File: config.mk
export PLATFORM = asap7
export DESIGN_NAME = cam_config
export DESIGN_NICKNAME = d
export VERILOG_FILES = /design/src/rtl/cam_config.sv
export SDC_FILE = /design/constraint.sdc
export NUM_CORES = 1
export LEC_CHECK = 0
export BUFFER_PORTS_ARGS = -buffer_cell BUFx2_ASAP7_75t_R
export CELL_PAD_IN_SITES_DETAIL_PLACEMENT = 0
export CELL_PAD_IN_SITES_GLOBAL_PLACEMENT = 1
export CORE_ASPECT_RATIO = 0.7
export CORE_MARGIN = 1
export CORE_UTILIZATION = 51
export CORNER = TC
export CTS_BUF_LIST = BUFx16f_ASAP7_75t_R
export CTS_CLUSTER_SIZE = 14
export DETAILED_ROUTE_END_ITERATION = 8
export PLACE_DENSITY_LB_ADDON = 0.1
export SETUP_SLACK_MARGIN = 50.0
export SLEW_MARGIN = 25
export SYNTH_ARGS = -nofsm -noshare
export SYNTH_HDL_FRONTEND = slang
export SYNTH_SLANG_ARGS = --single-unit
File: constraint.sdc
# times in ps, capacitances in fF
create_clock -name i_clk -period 540 [get_ports i_clk]
set_clock_uncertainty 5 [all_clocks]
set_input_delay 54 -clock i_clk [delete_from_list [all_inputs] [get_ports i_clk]]
set_output_delay 54 -clock i_clk [all_outputs]
set_load 2 [all_outputs]
File: src/rtl/cam_config.sv
// cam_config: walks the OV7670 register ROM and turns each entry into one SCCB register write.
// Define CAM_CONFIG_TIMEOUT_EN to add the SCCB watchdog that drives o_err.
module cam_config #(
  parameter int unsigned CLK_F    = 25_000_000,
  parameter int unsigned DELAY_MS = 10,
  parameter int unsigned TIMEOUT  = 1_000_000
) (
  input  logic        i_clk,
  input  logic        i_rstn,
  input  logic        i_start,
  output logic [7:0]  o_rom_addr,
  input  logic [15:0] i_rom_data,
  output logic        o_sccb_start,
  output logic [7:0]  o_sccb_addr,
  output logic [7:0]  o_sccb_data,
  input  logic        i_sccb_ready,
  output logic        o_busy,
  output logic        o_done,
  output logic        o_err
);
  localparam logic [31:0] DELAY_CYCLES = 32'((CLK_F / 1000) * DELAY_MS);

  typedef enum logic [3:0] {
    IDLE, READ, DECODE, ISSUE, START, HOLD, WAIT, DELAY, ADVANCE, DONE
  } state_t;

  state_t      state_q, state_d;
  logic [7:0]  addr_q, addr_d, reg_q, reg_d, val_q, val_d;
  logic [31:0] cnt_q, cnt_d;
  logic        timeout;

`ifdef CAM_CONFIG_TIMEOUT_EN
  localparam logic [31:0] WD_MAX = 32'(TIMEOUT - 1);
  logic [31:0] wd_q, wd_d;
  logic        err_q, err_d;
  // Watchdog restarts from zero whenever the FSM changes state.
  assign timeout = (state_q == ISSUE || state_q == WAIT) && !i_sccb_ready && wd_q >= WD_MAX;
  always_comb begin
    wd_d  = (state_d == state_q) ? wd_q + 32'd1 : '0;
    err_d = (state_q == DONE && i_start) ? 1'b0 : (err_q | timeout);
  end
  always_ff @(posedge i_clk or negedge i_rstn) begin
    if (!i_rstn) begin
      wd_q  <= '0;
      err_q <= 1'b0;
    end else begin
      wd_q  <= wd_d;
      err_q <= err_d;
    end
  end
  assign o_err = err_q;
`else
  assign timeout = 1'b0;
  assign o_err   = 1'b0;
`endif

  always_comb begin
    state_d = state_q;
    addr_d  = addr_q;
    reg_d   = reg_q;
    val_d   = val_q;
    cnt_d   = cnt_q;
    case (state_q)
      IDLE, DONE: begin
        if (i_start) begin
          state_d = READ;
          addr_d  = '0;
        end
      end
      READ:   state_d = DECODE;
      DECODE: begin
        if (i_rom_data == 16'hFFFF) begin
          state_d = DONE;
        end else if (i_rom_data == 16'hFFF0) begin
          state_d = DELAY;
          cnt_d   = DELAY_CYCLES - 32'd1;
        end else begin
          state_d = ISSUE;
          reg_d   = i_rom_data[15:8];
          val_d   = i_rom_data[7:0];
        end
      end
      ISSUE:  state_d = i_sccb_ready ? START : (timeout ? DONE : ISSUE);
      START:  state_d = HOLD;
      HOLD:   state_d = WAIT;
      WAIT:   state_d = i_sccb_ready ? ADVANCE : (timeout ? DONE : WAIT);
      DELAY: begin
        cnt_d   = (cnt_q == '0) ? cnt_q : cnt_q - 32'd1;
        state_d = (cnt_q == '0) ? ADVANCE : DELAY;
      end
      // Address 255 is the last slot; the table never wraps.
      ADVANCE: begin
        state_d = (addr_q == 8'hFF) ? DONE : READ;
        addr_d  = (addr_q == 8'hFF) ? addr_q : addr_q + 8'd1;
      end
      default: state_d = IDLE;
    endcase
  end

  always_ff @(posedge i_clk or negedge i_rstn) begin
    if (!i_rstn) begin
      state_q <= IDLE;
      addr_q  <= '0;
      reg_q   <= '0;
      val_q   <= '0;
      cnt_q   <= '0;
    end else begin
      state_q <= state_d;
      addr_q  <= addr_d;
      reg_q   <= reg_d;
      val_q   <= val_d;
      cnt_q   <= cnt_d;
    end
  end

  assign o_rom_addr   = addr_q;
  assign o_sccb_addr  = reg_q;
  assign o_sccb_data  = val_q;
  assign o_sccb_start = state_q == START;
  assign o_busy       = state_q != IDLE && state_q != DONE;
  assign o_done       = state_q == DONE;
endmodule

File: asap7_excerpts/config.mk
# From asap7/config.mk (excerpt)
# A value set with ?= is a default, which the design's own settings replace.
export DONT_USE_CELLS          = *x1p*_ASAP7* *xp*_ASAP7*
export DONT_USE_CELLS          += SDF* ICG*
export IO_PLACER_H             ?= M4
export IO_PLACER_V             ?= M5
export MIN_ROUTING_LAYER       ?= M2
export MIN_CLK_ROUTING_LAYER   ?= M4
export MAX_ROUTING_LAYER       ?= M7
File: asap7_excerpts/tech.lef
# From asap7/lef/asap7_tech_1x_201209.lef (excerpt)
LAYER M1
  TYPE ROUTING ;
  DIRECTION VERTICAL ;
  PITCH 0.036 ;
  WIDTH 0.018 ;
END M1
LAYER M2
  TYPE ROUTING ;
  DIRECTION HORIZONTAL ;
  WIDTH 0.018 ;
  PITCH 0.045 0.036 ;
END M2
LAYER M3
  TYPE ROUTING ;
  DIRECTION VERTICAL ;
  PITCH 0.036 ;
  WIDTH 0.018 ;
END M3
LAYER M4
  TYPE ROUTING ;
  DIRECTION HORIZONTAL ;
  PITCH 0.048 ;
  WIDTH 0.024 ;
END M4
LAYER M5
  TYPE ROUTING ;
  DIRECTION VERTICAL ;
  PITCH 0.048 ;
  WIDTH 0.024 ;
END M5
LAYER M6
  TYPE ROUTING ;
  DIRECTION HORIZONTAL ;
  PITCH 0.064 ;
  WIDTH 0.032 ;
END M6
LAYER M7
  TYPE ROUTING ;
  DIRECTION VERTICAL ;
  PITCH 0.064 ;
  WIDTH 0.032 ;
  TYPE ROUTING ;
  DIRECTION VERTICAL ;
END M7
# From asap7/lef/asap7sc7p5t_28_R_1x_220121a.lef (excerpt)
SITE asap7sc7p5t
  CLASS CORE ;
  SIZE 0.054 BY 0.270 ;
END asap7sc7p5t
File: asap7_excerpts/setRC.tcl
# From asap7/setRC.tcl (excerpt)
# Resistance in kohm and capacitance in fF, per um of wire. Final timing uses extracted values instead.
set_layer_rc -layer M2 -resistance 4.62311E-02 -capacitance 1.84542E-01
set_layer_rc -layer M3 -resistance 3.63251E-02 -capacitance 1.53955E-01
set_layer_rc -layer M4 -resistance 2.03083E-02 -capacitance 1.89434E-01
set_layer_rc -layer M5 -resistance 1.93005E-02 -capacitance 1.71593E-01
set_layer_rc -layer M6 -resistance 1.18619E-02 -capacitance 1.76146E-01
set_layer_rc -layer M7 -resistance 1.25311E-02 -capacitance 1.47030E-01
set_wire_rc -signal -resistance 3.23151E-02 -capacitance 1.73323E-01
set_wire_rc -clock -resistance 5.13971E-02 -capacitance 1.44549E-01
File: asap7_excerpts/cells.lib
/* Parts of the Liberty data used for synthesis and timing (excerpt, values as in the source). It
   holds, for a selection of cell families, the type with the most total area after synthesis of the
   first run. Some cells of the worst setup path after layout of the first run are included. Delay
   tables are given for some arcs of that path. Units and nominal conditions, the same in each file,
   are given once. Other cells, attributes and tables are omitted. */
/* asap7/lib/NLDM/asap7sc7p5t_AO_RVT_TT_nldm_211120.lib.gz */
library (asap7sc7p5t_AO_RVT_TT_nldm_211120) {
  delay_model : table_lookup;
  capacitive_load_unit (1,ff);
  leakage_power_unit : "1pW";
  time_unit : "1ps";
  voltage_unit : "1V";
  nom_temperature : 25;
  nom_voltage : 0.7;
  operating_conditions (PVT_0P7V_25C) {
    process : 1;
    temperature : 25;
    voltage : 0.7;
  }
  cell (AO21x1_ASAP7_75t_R) {
    area : 0.08748;
    leakage_power () {
      value : 121.333;
    }
    pin (Y) {
      direction : output;
      function : "(A1 * A2) + (B)";
    }
    pin (A1) {
      direction : input;
      capacitance : 0.556025;
    }
    pin (A2) {
      direction : input;
      capacitance : 0.57002;
    }
    pin (B) {
      direction : input;
      capacitance : 0.570737;
    }
  }
}
/* asap7/lib/NLDM/asap7sc7p5t_INVBUF_RVT_TT_nldm_220122.lib.gz */
library (asap7sc7p5t_INVBUF_RVT_TT_nldm_211120) {
  lu_table_template (delay_template_7x7_x1) {
    variable_1 : input_net_transition;
    variable_2 : total_output_net_capacitance;
  }
  cell (INVx1_ASAP7_75t_R) {
    area : 0.04374;
    pin (Y) {
      direction : output;
      function : "!A";
      timing () {
        related_pin : "A";
        timing_sense : negative_unate;
        timing_type : combinational;
        cell_fall (delay_template_7x7_x1) {
          index_1 ("5, 10, 20, 40, 80, 160, 320");
          index_2 ("0.72, 1.44, 2.88, 5.76, 11.52, 23.04, 46.08");
          values ( \
            "6.00518, 8.39622, 13.0781, 22.4237, 41.1426, 78.379, 153.031", \
            "7.71302, 10.1596, 14.8368, 24.1492, 42.761, 80.0613, 154.617", \
            "10.1061, 13.3743, 18.4017, 27.697, 46.399, 83.5346, 158.105", \
            "13.269, 17.8226, 24.5832, 35.049, 53.655, 90.7296, 165.181", \
            "17.3575, 23.7179, 33.1966, 47.1425, 68.0362, 105.158, 179.514", \
            "22.5185, 31.2389, 44.3655, 63.7283, 92.1292, 134.491, 208.906", \
            "28.6074, 40.4989, 58.5851, 85.3283, 124.678, 182.428, 267.697" \
          );
        }
      }
    }
    pin (A) {
      direction : input;
      capacitance : 0.619928;
    }
  }
}
/* asap7/lib/NLDM/asap7sc7p5t_OA_RVT_TT_nldm_211120.lib.gz */
library (asap7sc7p5t_OA_RVT_TT_nldm_211120) {
  lu_table_template (delay_template_7x7_x1) {
    variable_1 : input_net_transition;
    variable_2 : total_output_net_capacitance;
  }
  cell (OA21x2_ASAP7_75t_R) {
    area : 0.10206;
    leakage_power () {
      value : 177.822;
    }
    pin (Y) {
      direction : output;
      function : "(A1 * B) + (A2 * B)";
      timing () {
        related_pin : "A1";
        timing_sense : positive_unate;
        timing_type : combinational;
        cell_rise (delay_template_7x7_x1) {
          index_1 ("5, 10, 20, 40, 80, 160, 320");
          index_2 ("1.44, 2.88, 5.76, 11.52, 23.04, 46.08, 92.16");
          values ( \
            "21.0349, 24.7127, 31.0961, 42.888, 65.8592, 111.526, 202.702", \
            "22.5516, 26.2269, 32.6024, 44.4034, 67.3865, 113.053, 204.213", \
            "25.8528, 29.4723, 35.859, 47.6353, 70.6087, 116.278, 207.46", \
            "31.4207, 35.1185, 41.488, 53.3278, 76.3307, 122.024, 213.208", \
            "39.0918, 42.889, 49.3248, 61.2205, 84.3366, 130.022, 221.215", \
            "49.5126, 53.5061, 60.0619, 71.9549, 95.0135, 140.977, 232.102", \
            "62.9081, 67.4055, 74.4146, 86.3333, 109.276, 155.125, 246.276" \
          );
        }
      }
    }
    pin (A1) {
      direction : input;
      capacitance : 0.554684;
    }
    pin (A2) {
      direction : input;
      capacitance : 0.584891;
    }
    pin (B) {
      direction : input;
      capacitance : 0.572654;
    }
  }
}
/* asap7/lib/NLDM/asap7sc7p5t_SEQ_RVT_TT_nldm_220123.lib */
library (asap7sc7p5t_SEQ_RVT_TT_nldm_220123) {
  cell (DFFASRHQNx1_ASAP7_75t_R) {
    area : 0.37908;
    leakage_power () {
      value : 288.555;
    }
    pin (QN) {
      direction : output;
      function : "IQN";
    }
    pin (CLK) {
      direction : input;
      capacitance : 0.462899;
    }
    pin (D) {
      direction : input;
      capacitance : 0.561679;
    }
    pin (RESETN) {
      direction : input;
      capacitance : 0.73979;
    }
    pin (SETN) {
      direction : input;
      capacitance : 1.07945;
    }
    ff (IQN,IQNN) {
      clear : "!SETN";
      clocked_on : "CLK";
      next_state : "!D";
      preset : "!RESETN";
    }
  }
}
/* asap7/lib/NLDM/asap7sc7p5t_SIMPLE_RVT_TT_nldm_211120.lib.gz */
library (asap7sc7p5t_SIMPLE_RVT_TT_nldm_211120) {
  cell (AND3x1_ASAP7_75t_R) {
    area : 0.08748;
    leakage_power () {
      value : 100.76;
    }
    pin (Y) {
      direction : output;
      function : "(A * B * C)";
    }
    pin (A) {
      direction : input;
      capacitance : 0.589755;
    }
    pin (B) {
      direction : input;
      capacitance : 0.553015;
    }
    pin (C) {
      direction : input;
      capacitance : 0.55229;
    }
  }
  cell (NAND2x1_ASAP7_75t_R) {
    area : 0.08748;
    leakage_power () {
      value : 91.2355;
    }
    pin (Y) {
      direction : output;
      function : "(!A) + (!B)";
    }
    pin (A) {
      direction : input;
      capacitance : 0.990183;
    }
    pin (B) {
      direction : input;
      capacitance : 0.990331;
    }
  }
}
# The excerpt's cells in the synthesized netlist of the first run

Instances and area:

| cell             | number | area (um2) |
|---|---|---|
| DFFASRHQNx1      | 60     | 22.745 |
| AO21x1           | 40     | 3.499 |
| OA21x2           | 34     | 3.470 |
| AND3x1           | 30     | 2.624 |
| NAND2x1          | 26     | 2.274 |
| INVx1            | 40     | 1.750 |
| other types (35) | 145    | 16.155 |
| total            | 375    | 52.517 |

# Cell delays on the worst setup path of the routed design of the first run

Extracted parasitics: loads include the wires, and delays are computed at the effective capacitance, not at the whole load.

Kind: register -> register
Clock arrival at the launching flip-flop: 45.2 ps

Arc by arc:

| cell        | timing arc | edges        | wire delay to the input (ps) | input slew (ps) | fanout | load (fF) | cell delay (ps) |
|---|---|---|---|---|---|---|---|
| DFFASRHQNx1 | CLK to QN  | rise to rise | 0.0                          | 9.1             | 11     | 8.14      | 89.9 |
| INVx1       | A to Y     | rise to fall | 1.5                          | 86.6            | 5      | 2.99      | 34.6 |
| OR4x1       | B to Y     | fall to fall | 0.2                          | 40.0            | 3      | 2.79      | 52.3 |
| OR2x2       | A to Y     | fall to fall | 0.1                          | 30.3            | 14     | 11.25     | 47.6 |
| OAI21x1     | B to Y     | fall to rise | 1.1                          | 46.5            | 16     | 14.54     | 47.8 |
| BUFx6f      | A to Y     | rise to rise | 1.6                          | 141.7           | 23     | 21.03     | 50.0 |
| AND3x1      | C to Y     | rise to rise | 3.4                          | 42.1            | 1      | 0.68      | 29.0 |
| OA21x2      | A1 to Y    | rise to rise | 0.1                          | 13.0            | 1      | 0.68      | 21.6 |

Data arrival time: 426.1 ps
Data required time: 563.1 ps
Setup slack: 137.0 ps

==> impl_metrics.ini, run 1 <==
[synthesis]
yosysMostFrequentCell = DFFASRHQNx1
yosysTopAreaCell = DFFASRHQNx1
avgSynthCellArea_um2 = 0.140
synth_top_area_share_pct = 43.3
synth_cell_types = 41
synth_area_leaders = DFFASRHQNx1 43%, AO21x1 6.7%, OA21x2 6.6%
ys_async_sr_fraction_pct = 100
synthCells = 375
ys_ff_latch = 60
ys_warn_count = 1
synth_ff_type = DFFASRHQNx1
netlist_area_um2 = 52.5
netlist_top_cells_count = 60 x DFFASRHQNx1, 40 x AO21x1, 40 x INVx1, 34 x OA21x2, 30 x AND3x1
yosysSeqAreaShare_pct = 43.3

[drt]
routedWlPerCell_um = 1.91
wl_um = 1030
ant_nets = 0
wl_m3_um = 465
viasPerCell = 7.28
drt_iter0_drc = 64
m4_length_um = 89
drc_errors = 0
wl_m2_um = 439
firstDrtPassIters = 3
num_vias = 3939

[clocking]
clkLatencyLatePin_ps = 48
cts_resized = 0
cts_setup_buffers = 0
clk_path_buf_depth = 2
clk_pin_slew_ps = 9
cts_tree = built
cts_max_level = 3
numCtsBuffers = 9
cts.sinks = 60
clockRootBuffer = BUFx16f
hold_buffers = 0

[sta]
worst_pin_slew_ps = 150
period_minus_slack_ps = 403
tns_ps = 0
relSlewSlack_pct = 53.2
fmax_mhz = 2480
rsz0062_at_grt = false
setup_violations = 0
report.final.slew_viol_count = 0
setup_ws_ps = 137
hold_violations = 0
period_share_pct = 74.6

[floorplanning]
rows = 31
core_um2 = 101
die_h_um = 10.5
fp.dieW_um = 14.1
pin_count = 48
dieArea_um2 = 148
initial_core_util_pct = 51.9

[power]
ir_drop_mv = 2.68
p_per_area_mw_per_mm2 = 9490
clkPwrFrac_pct = 29.9
switching_power_mw = 0.201
pwr-share-seq_pct = 32.8
p_leak_nw = 47.9
power_switching_share_pct = 34.3
power_mw = 0.588
p_comb_share_pct = 37.3
intPower_mw = 0.386

[placed_design]
gp_congestion = 0.561
pre_cts_slack_ps = 144
place_hpwl_um = 737
portBuffers = 46

[worst_setup_path]
cpPeakStageDelay_ps = 90
critPathSlowestCell = DFFASRHQNx1
start_kind = flip-flop
critPathTopFamily = simple AND/OR/NAND/NOR gates
cp_max_fo = 23
critPathKind = flip-flop to flip-flop
endpoint_kind = flip-flop
cp_cell_sequence = INVx1 > OR4x1 > OR2x2 > OAI21x1 > BUFx6f > AND3x1 > OA21x2
crit_buf_inv = 2
crit_arrival_ps = 426
cp.required_ps = 563

[cells_and_area]
nets = 495
num_antenna_cells = 0
area_growth_pct = 17.9
drive_above_1_share_pct = 28.0

[global_routing]
overflow = 0
first_global_vias = 3580
grt_max_degree = 47
grt_use_total_pct = 8.84
grt_pass1_wl_um = 1680

[min_path]
min_path_type = input port to async pin

[status]
outcome = complete, no violations

[run]
cap_violations = 0
==> area by class of cell <==
class	count	area (um^2)
tie cells	61	2.67
inverters	40	1.75
flip-flops and latches	60	22.7
multi-input cells	254	26.1
well taps	62	1.81
repair buffers	49	3.67
clock buffers	9	2.89
fillers	556	39.3
clock inverters	6	0.321
==> sequential cells by signal, summed over array words and instances (netlist names) <==
signal       flops
cnt_q           32
state_q          4
o_rom_addr       8
o_sccb_data      8
o_sccb_addr      8
==> power groups by stage <==
stage                     clock network [mW]  logic (mW)  registers (mW)
after CTS                              0.178       0.219           0.193
after global routing                   0.182       0.230           0.195
after floorplan                            0       0.199           0.181
final                                  0.176       0.219           0.193
after detailed placement                   0       0.219           0.194
after global placement                     0       0.217           0.193
==> metal layers <==
metal / up-vias / part of all wire (%) / global-route usage [%]
M1: 1463 / - / -
M2: 2222 / 42 / 21.6
M3: 211 / 45 / 15.5
M4: 43 / 8.6 / 3.56
M5: 0 / 3.8 / 3.20
M6: 0 / 0 / 0
M7: - / 0 / 0
==> cell usage in the layout, fill, tap and decap left out, types with 3 or more instances in the layout <==
cell          n
AND3x1       30
AND5x1        3
OR2x2         3
TIEHIx1      60
AO21x1       40
BUFx16f       9
AO221x1       3
OA21x2       34
AND4x1       22
AOI21x1      19
NOR2x1        3
NAND2x1      26
OR4x1         6
XNOR2x2       4
OAI21x1      10
BUFx2        46
AO21x2        3
INVx1        43
AND2x2       16
DFFASRHQNx1  60
OR3x1         9
==> path summary, 6_finish.rpt <==
check                                        from                    endpoint  slack [ps]  cells past startpoint
setup / recovery           state_q[2]$_DFFE_PN0P_       cnt_q[11]$_DFFE_PN0P_         137                      7
hold / removal                             i_rstn        cnt_q[6]$_DFFE_PN0P_          10                      1
setup reg to reg           state_q[2]$_DFFE_PN0P_       cnt_q[11]$_DFFE_PN0P_         137                      7
hold reg to reg             cnt_q[12]$_DFFE_PN0P_       cnt_q[12]$_DFFE_PN0P_          58                      1
max in group asynchronous                  i_rstn  o_sccb_addr[5]$_DFFE_PN0P_         413                      2
min in group i_clk                 i_rom_data[12]  o_sccb_addr[4]$_DFFE_PN0P_          29                      2
==> through the flow <==
step / util [%] / area (um^2) / instances / hold slack (ps)
6_report: 61.2 / 61.9 / 541 / 9.50
5_1_grt: 61.2 / 61.9 / 541 / 9.07
4_1_cts: 61.2 / 61.9 / 541 / 8.95
3_5_place_dp: 58.0 / 58.7 / 526 / 57.9
3_3_place_gp: 58.0 / 58.7 / 526 / 58.3
2_1_floorplan: - / 55.1 / 434 / 27.8
==> cells by family after synthesis <==
group,Yosys count,synth area share [%]
other,2,0.167
xor gates and xnor gates,5,1.53
and+or+nand+nor,129,24.0
buffers and inverters,59,6.89
adders and majority gates,1,0.250
AOI/OAI and AO/OA,119,23.9
DFF,60,43.3
(Power assumes the default switching activity.)
==> inputs of run 2 (changes only) <==
--- a/config.mk
+++ b/config.mk
@@ -10,7 +10,7 @@
 export CELL_PAD_IN_SITES_GLOBAL_PLACEMENT = 1
 export CORE_ASPECT_RATIO = 0.7
 export CORE_MARGIN = 1
-export CORE_UTILIZATION = 51
+export CORE_UTILIZATION = 43
 export CORNER = TC
 export CTS_BUF_LIST = BUFx16f_ASAP7_75t_R
 export CTS_CLUSTER_SIZE = 14
==> constraint.sdc (replaced) <==
# times in ps, capacitances in fF
create_clock -name i_clk -period 370 [get_ports i_clk]
set_clock_uncertainty 5 [all_clocks]
set_input_delay 37 -clock i_clk [delete_from_list [all_inputs] [get_ports i_clk]]
set_output_delay 37 -clock i_clk [all_outputs]
set_load 2 [all_outputs]
==> run 2 against run 1 <==
  * Final area is 4.0% higher
  * Global-route usage is 0.89 points lower
  * Count of clock-buffer cells in the layout unchanged
  * Critical endpoint is now cnt_q[9]$_DFFE_PN0P_
  * Largest cell class unchanged
==> impl_metrics.ini, run 2 (synthesis results as in run 1) <==
[status]
outcome = complete, no violations

[cells_and_area]
nets = 517
largest_reg_flops = 32
top_register = cnt_q
area_growth_pct = 22.7
final_cell_mix = 60 x DFFASRHQNx1, 60 x TIEHIx1, 46 x BUFx2
drive_above_1_share_pct = 32.5
num_antenna_cells = 0
final_cells = 568

[clocking]
cts_max_level = 3
cts.sinks = 60
clockRootBuffer = BUFx16f
numCtsBuffers = 9
cts_tree = built
clk_path_buf_depth = 2
clkLatencyLatePin_ps = 47
clk_pin_slew_ps = 10

[power]
ir_drop_mv = 3.45
switching_power_mw = 0.308
clkPwrFrac_pct = 29.4
intPower_mw = 0.593
p_comb_share_pct = 41.5
pwr-share-seq_pct = 29.1
p_leak_nw = 52.6
power_switching_share_pct = 34.2
p_per_area_mw_per_mm2 = 14000

[worst_setup_path]
startpoint = cnt_q[8]$_DFFE_PN0P_
crit_buf_inv = 1
cp_cell_sequence = AND4x1 > AND5x2 > AND3x4 > OAI21x1 > BUFx10 > AO21x1 > AOI21x1
critPathTopFamily = simple AND/OR/NAND/NOR gates
reg2reg_depth = 7
crit_arrival_ps = 336
critPathSlowestCell = DFFASRHQNx1
r2r_setup_slack_ps = 54
cp.required_ps = 390
cp_max_fo = 19
r2r_start = cnt_q[8]$_DFFE_PN0P_
cpPeakStageDelay_ps = 69
start_kind = flip-flop
rr_endpoint = cnt_q[9]$_DFFE_PN0P_
critPathKind = flip-flop to flip-flop
crit_cells = 7
endpoint_kind = flip-flop

[floorplanning]
initial_core_util_pct = 44.7
core_um2 = 117
pin_count = 48
die_h_um = 11.2
fp.dieW_um = 15.2
rows = 33
dieArea_um2 = 171

[sta]
report.final.slew_viol_count = 0
rsz0062_at_grt = true
fmax_mhz = 3170
tns_ps = 0
setup_ws_ps = 54.1
hold_violations = 0
worst_pin_slew_ps = 195
relSlewSlack_pct = 39.0
period_minus_slack_ps = 316
period_share_pct = 85.4
setup_violations = 0

[min_path]
hp-start = i_rom_data[13]
worst_hold_path.num_cells = 2
hold_end = o_sccb_addr[5]$_DFFE_PN0P_
min_path_type = input port to flip-flop

[drt]
ant_nets = 0
num_vias = 4034
firstDrtPassIters = 4
viasPerCell = 7.10
wl_um = 1100
drc_errors = 0
drt_iter0_drc = 99
routedWlPerCell_um = 1.93

[global_routing]
grt_max_degree = 61
first_global_vias = 3654
grt_pass1_wl_um = 1740
grt_use_total_pct = 7.94
overflow = 0

[run]
cap_violations = 0

[placed_design]
portBuffers = 46
pre_cts_slack_ps = 33.7
place_hpwl_um = 761
dp.cells = 542
gp_congestion = 0.561
run 2: what timing repair did:
action                     CTS  global route
setup endpoints to repair   17            43
setup buffers                2             7
gates resized for setup      2             7
pin swaps                    0             2
hold buffers                 0             0
cloned                       0             1
run 2: power by group through the flow:
stage | clock network [mW] | logic (mW) | registers (mW)
finish | 0.265 | 0.374 | 0.262
global route | 0.275 | 0.392 | 0.264
CTS | 0.267 | 0.358 | 0.263
detailed placement | 0 | 0.352 | 0.267
global placement | 0 | 0.352 | 0.267
floorplan | 0 | 0.290 | 0.265
run 2: worst max-delay path by stage:
stage                           endpoint  slack, ps
2_1_floorplan      cnt_q[27]$_DFFE_PN0P_         52
3_3_place_gp       cnt_q[30]$_DFFE_PN0P_         38
3_5_place_dp       cnt_q[30]$_DFFE_PN0P_         34
4_1_cts        o_rom_addr[2]$_DFFE_PN0P_         51
5_1_grt            cnt_q[20]$_DFFE_PN0P_         45
6_report            cnt_q[9]$_DFFE_PN0P_         54
run 2: final cells by class:
type,instances,area [um^2]
tie cells,61,2.67
repair buffers,71,5.83
clock buffers,9,2.89
clock inverters,7,0.437
fillers,646,53.0
flip-flops and latches,60,22.7
multi-input cells,254,26.2
inverters,40,1.75
well taps,66,1.92
run 2: layer usage:
| layer | part of all wire, % | vias up | global-route usage [%] | wire, um |
|---|---|---|---|---|
| M1 | - | 1508 | - | - |
| M6 | 0 | 0 | 0 | 0 |
| M3 | 44 | 232 | 13.9 | 487 |
| M5 | 3.2 | 0 | 2.75 | 35 |
| M7 | 0 | - | 0 | 0 |
| M4 | 9.4 | 41 | 3.18 | 103 |
| M2 | 43 | 2253 | 19.5 | 470 |
run 2: per-stage QoR:
step                utilization (%)  instance area (um^2)  hold WS, ps  power [mW]
finish                         54.9                  64.4         11.4       0.901
global route                   54.9                  64.4         9.93       0.931
CTS                            54.0                  63.4         9.91       0.888
detailed placement             51.0                  59.9         57.7       0.619
global placement               51.0                  59.9         58.5       0.618
floorplan                         -                  55.1         10.8       0.555
==> inputs of run 3 (changes only) <==
--- a/config.mk
+++ b/config.mk
@@ -5,6 +5,7 @@
 export SDC_FILE = /design/constraint.sdc
 export NUM_CORES = 1
 export LEC_CHECK = 0
+export ABC_AREA = 1
 export BUFFER_PORTS_ARGS = -buffer_cell BUFx2_ASAP7_75t_R
 export CELL_PAD_IN_SITES_DETAIL_PLACEMENT = 0
 export CELL_PAD_IN_SITES_GLOBAL_PLACEMENT = 1
==> run 3 against run 2 <==
  * Clock power about the same
  * Sequential share of layout area decreased by 5.6 points
  * Non-clock buffer count increased by 11
  * Critical path type unchanged
  * Via count increased by 9.5%
  * Die area increased by 16%
  * Hold slack got worse by 5.4 ps
  * First-iteration DRC count decreased by 67%
  * Combinational power increased by 67%
  * Final area increased by 19%
  * Cell count increased by 27%
  * Highest routed layer unchanged
  * Core utilization decreased by 1.5 points
==> impl_metrics.ini, run 3 <==
[worst_setup_path]
rr_endpoint = cnt_q[24]$_DFFE_PN0P_
cp_cell_sequence = NAND2x2 > NOR2x2 > NAND2x2 > NOR2x2 > INVx2 > OAI21x1 > NAND2x2 > INVx5 > BUFx12f > NAND2x1 > OAI21x1
endpoint_kind = flip-flop
crit_cells = 11
critPathKind = flip-flop to flip-flop
cpPeakStageDelay_ps = 73
critPathSlowestCell = DFFASRHQNx1
reg2reg_depth = 11
r2r_setup_slack_ps = 59
crit_buf_inv = 3
worst_path_most_repeated_cell = NAND2x2
cp_max_fo = 15
r2r_start = cnt_q[6]$_DFFE_PN0P_
critPathTopFamily = simple AND/OR/NAND/NOR gates
crit_arrival_ps = 344
start_kind = flip-flop
cp.required_ps = 403

[synthesis]
synth_simple_gate_area_share_pct = 33.5
synth_area_leaders = DFFASRHQNx1 36%, NAND2x1 15%, OAI21x1 14%
synth_fa_ha_area_share_pct = 0
synth_ff_type = DFFASRHQNx1
synth_compound_area_share_pct = 20.1
synth_cell_types = 27
ys_ff_latch = 60
ys_warn_count = 1
synthCells = 507
netlist_area_um2 = 62.7
avgSynthCellArea_um2 = 0.124
ys_async_sr_fraction_pct = 100
synth_top_area_share_pct = 36.3
synth_comb_area_leader = simple AND/OR/NAND/NOR gates
yosys.area_share.xor_xnor_pct = 2.05
yosysSeqAreaShare_pct = 36.3
yosysTopAreaCell = DFFASRHQNx1
yosysMostFrequentCell = NAND2x1
netlist_top_cells_count = 109 x NAND2x1, 82 x INVx1, 73 x OAI21x1, 60 x DFFASRHQNx1, 56 x NOR2x1

[min_path]
hold_end = o_sccb_addr[0]$_DFFE_PN0P_
min_path_type = input port to flip-flop
worst_hold_path.num_cells = 3
hp-start = i_rom_data[8]

[drt]
drt_iter0_drc = 33
ant_nets = 0
routedWlPerCell_um = 1.60
firstDrtPassIters = 2
wl_um = 1160
num_vias = 4417
drc_errors = 0
viasPerCell = 6.11

[global_routing]
overflow = 0
first_global_vias = 4103
grt_pass1_wl_um = 1920
grt_max_degree = 61
grt_use_total_pct = 7.52

[power]
p_per_area_mw_per_mm2 = 16200
p_leak_nw = 57.3
p_comb_share_pct = 50.4
power_mw = 1.24
pwr-share-seq_pct = 28.3
power_switching_share_pct = 43.3
ir_drop_mv = 5.06
clkPwrFrac_pct = 21.3
switching_power_mw = 0.537
intPower_mw = 0.703

[cells_and_area]
top_register = cnt_q
final_cell_mix = 108 x NAND2x1, 83 x INVx1, 73 x OAI21x1
mostFrequentLayoutCell = NAND2x1
area_growth_pct = 22.1
nets = 664
fillers = 793
num_antenna_cells = 0
final_cells = 723
largest_reg_flops = 32
drive_above_1_share_pct = 21.7

[sta]
hold_violations = 0
fmax_mhz = 3220
period_share_pct = 84.0
relSlewSlack_pct = 35.5
worst_pin_slew_ps = 206
period_minus_slack_ps = 311
setup_violations = 0
report.final.slew_viol_count = 0
tns_ps = 0
rsz0062_at_grt = true

[floorplanning]
pin_count = 48
core_um2 = 143
fp.dieW_um = 16.4
die_h_um = 12.1
rows = 37
initial_core_util_pct = 43.7
dieArea_um2 = 199

[clocking]
cts_max_level = 3
cts_tree = built
numCtsBuffers = 9
clk_path_buf_depth = 2
clk_pin_slew_ps = 10
clkLatencyLatePin_ps = 48
clockRootBuffer = BUFx16f
hold_buffers = 0
cts.sinks = 60

[run]
cap_violations = 0

[placed_design]
dp.cells = 687
gp_congestion = 0.533
place_hpwl_um = 860
portBuffers = 46

[status]
outcome = complete, no violations
[run 3: cell types whose count changed after synthesis, sizes merged, moves of 6 or more]
cell,change
AO21,-23
NOR2,+55
NAND2,+87
AND2,+6
AND4,-21
AND3,-27
OA21,-32
INV,+43
OAI21,+63
[run 3: stage by stage]
stage	setup slack [ps]	hold WS (ps)	util (%)	cell area (um^2)
after floorplan	26.0	10.8	-	65.4
after global placement	36.6	51.4	49.5	71.0
after detailed placement	32.7	52.0	49.5	71.0
after CTS	50.8	4.58	52.5	75.3
after global routing	48.8	3.63	53.3	76.5
final	59.3	6.01	53.3	76.5
[run 3: tightest hold or removal path, stage by stage]
cell,delay (ps)
BUFx2,16
INVx1,9
OAI21x1,9
[run 3: timing repair]
item | in CTS | in global routing
endpoints found under the setup margin | 27 | 31
setup buffers | 11 | 8
pin swaps | 2 | 1
cloned | 0 | 1
gates resized for setup | 0 | 9
[run 3: worst max-delay path by stage]
stage | start | endpoint | slack (ps)
after global routing | cnt_q[6]$_DFFE_PN0P_ | cnt_q[28]$_DFFE_PN0P_ | 49
after CTS | cnt_q[6]$_DFFE_PN0P_ | cnt_q[24]$_DFFE_PN0P_ | 51
after floorplan | cnt_q[0]$_DFFE_PN0P_ | cnt_q[22]$_DFFE_PN0P_ | 26
final | cnt_q[6]$_DFFE_PN0P_ | cnt_q[24]$_DFFE_PN0P_ | 59
after global placement | cnt_q[9]$_DFFE_PN0P_ | cnt_q[24]$_DFFE_PN0P_ | 37
after detailed placement | cnt_q[9]$_DFFE_PN0P_ | cnt_q[24]$_DFFE_PN0P_ | 33
[run 3: logic make-up (layout without fill, tap and decap cells)]
| kind of cell | after synthesis | in the layout |
|---|---|---|
| AO/OA/AOI/OAI | 113 | 113 |
| XOR/XNOR | 8 | 8 |
| buffers and inverters | 98 | 181 |
| flip-flops | 60 | 60 |
| other | 2 | 61 |
| AND/OR/NAND/NOR | 226 | 226 |
[run 3: area by class of cell]
cell class / instances / area, um^2 / share of cell area, %
clock buffer: 9 / 2.89 / 3.77
multi-input combinational: 347 / 35.0 / 45.8
sequential: 60 / 22.7 / 29.7
inverter: 83 / 3.70 / 4.84
tap: 74 / 2.16 / 2.82
tie: 61 / 2.67 / 3.49
timing repair buffer: 82 / 6.90 / 9.01
clock inverter: 7 / 0.423 / 0.553
[run 3: power groups by stage]
stage	sequential, mW	clock (mW)	combinational [mW]
CTS	0.350	0.268	0.616
global placement	0.361	0	0.587
floorplan	0.356	0	0.492
finish	0.351	0.265	0.625
global route	0.356	0.277	0.662
detailed placement	0.362	0	0.590
[run 3: routing by layer]
| layer | track usage [%] | routed length, um |
|---|---|---|
| M7 | 0 | 0 |
| M4 | 3.04 | 86 |
| M3 | 13.1 | 503 |
| M5 | 1.98 | 32 |
| M6 | 0 | 0 |
| M2 | 19.1 | 533 |
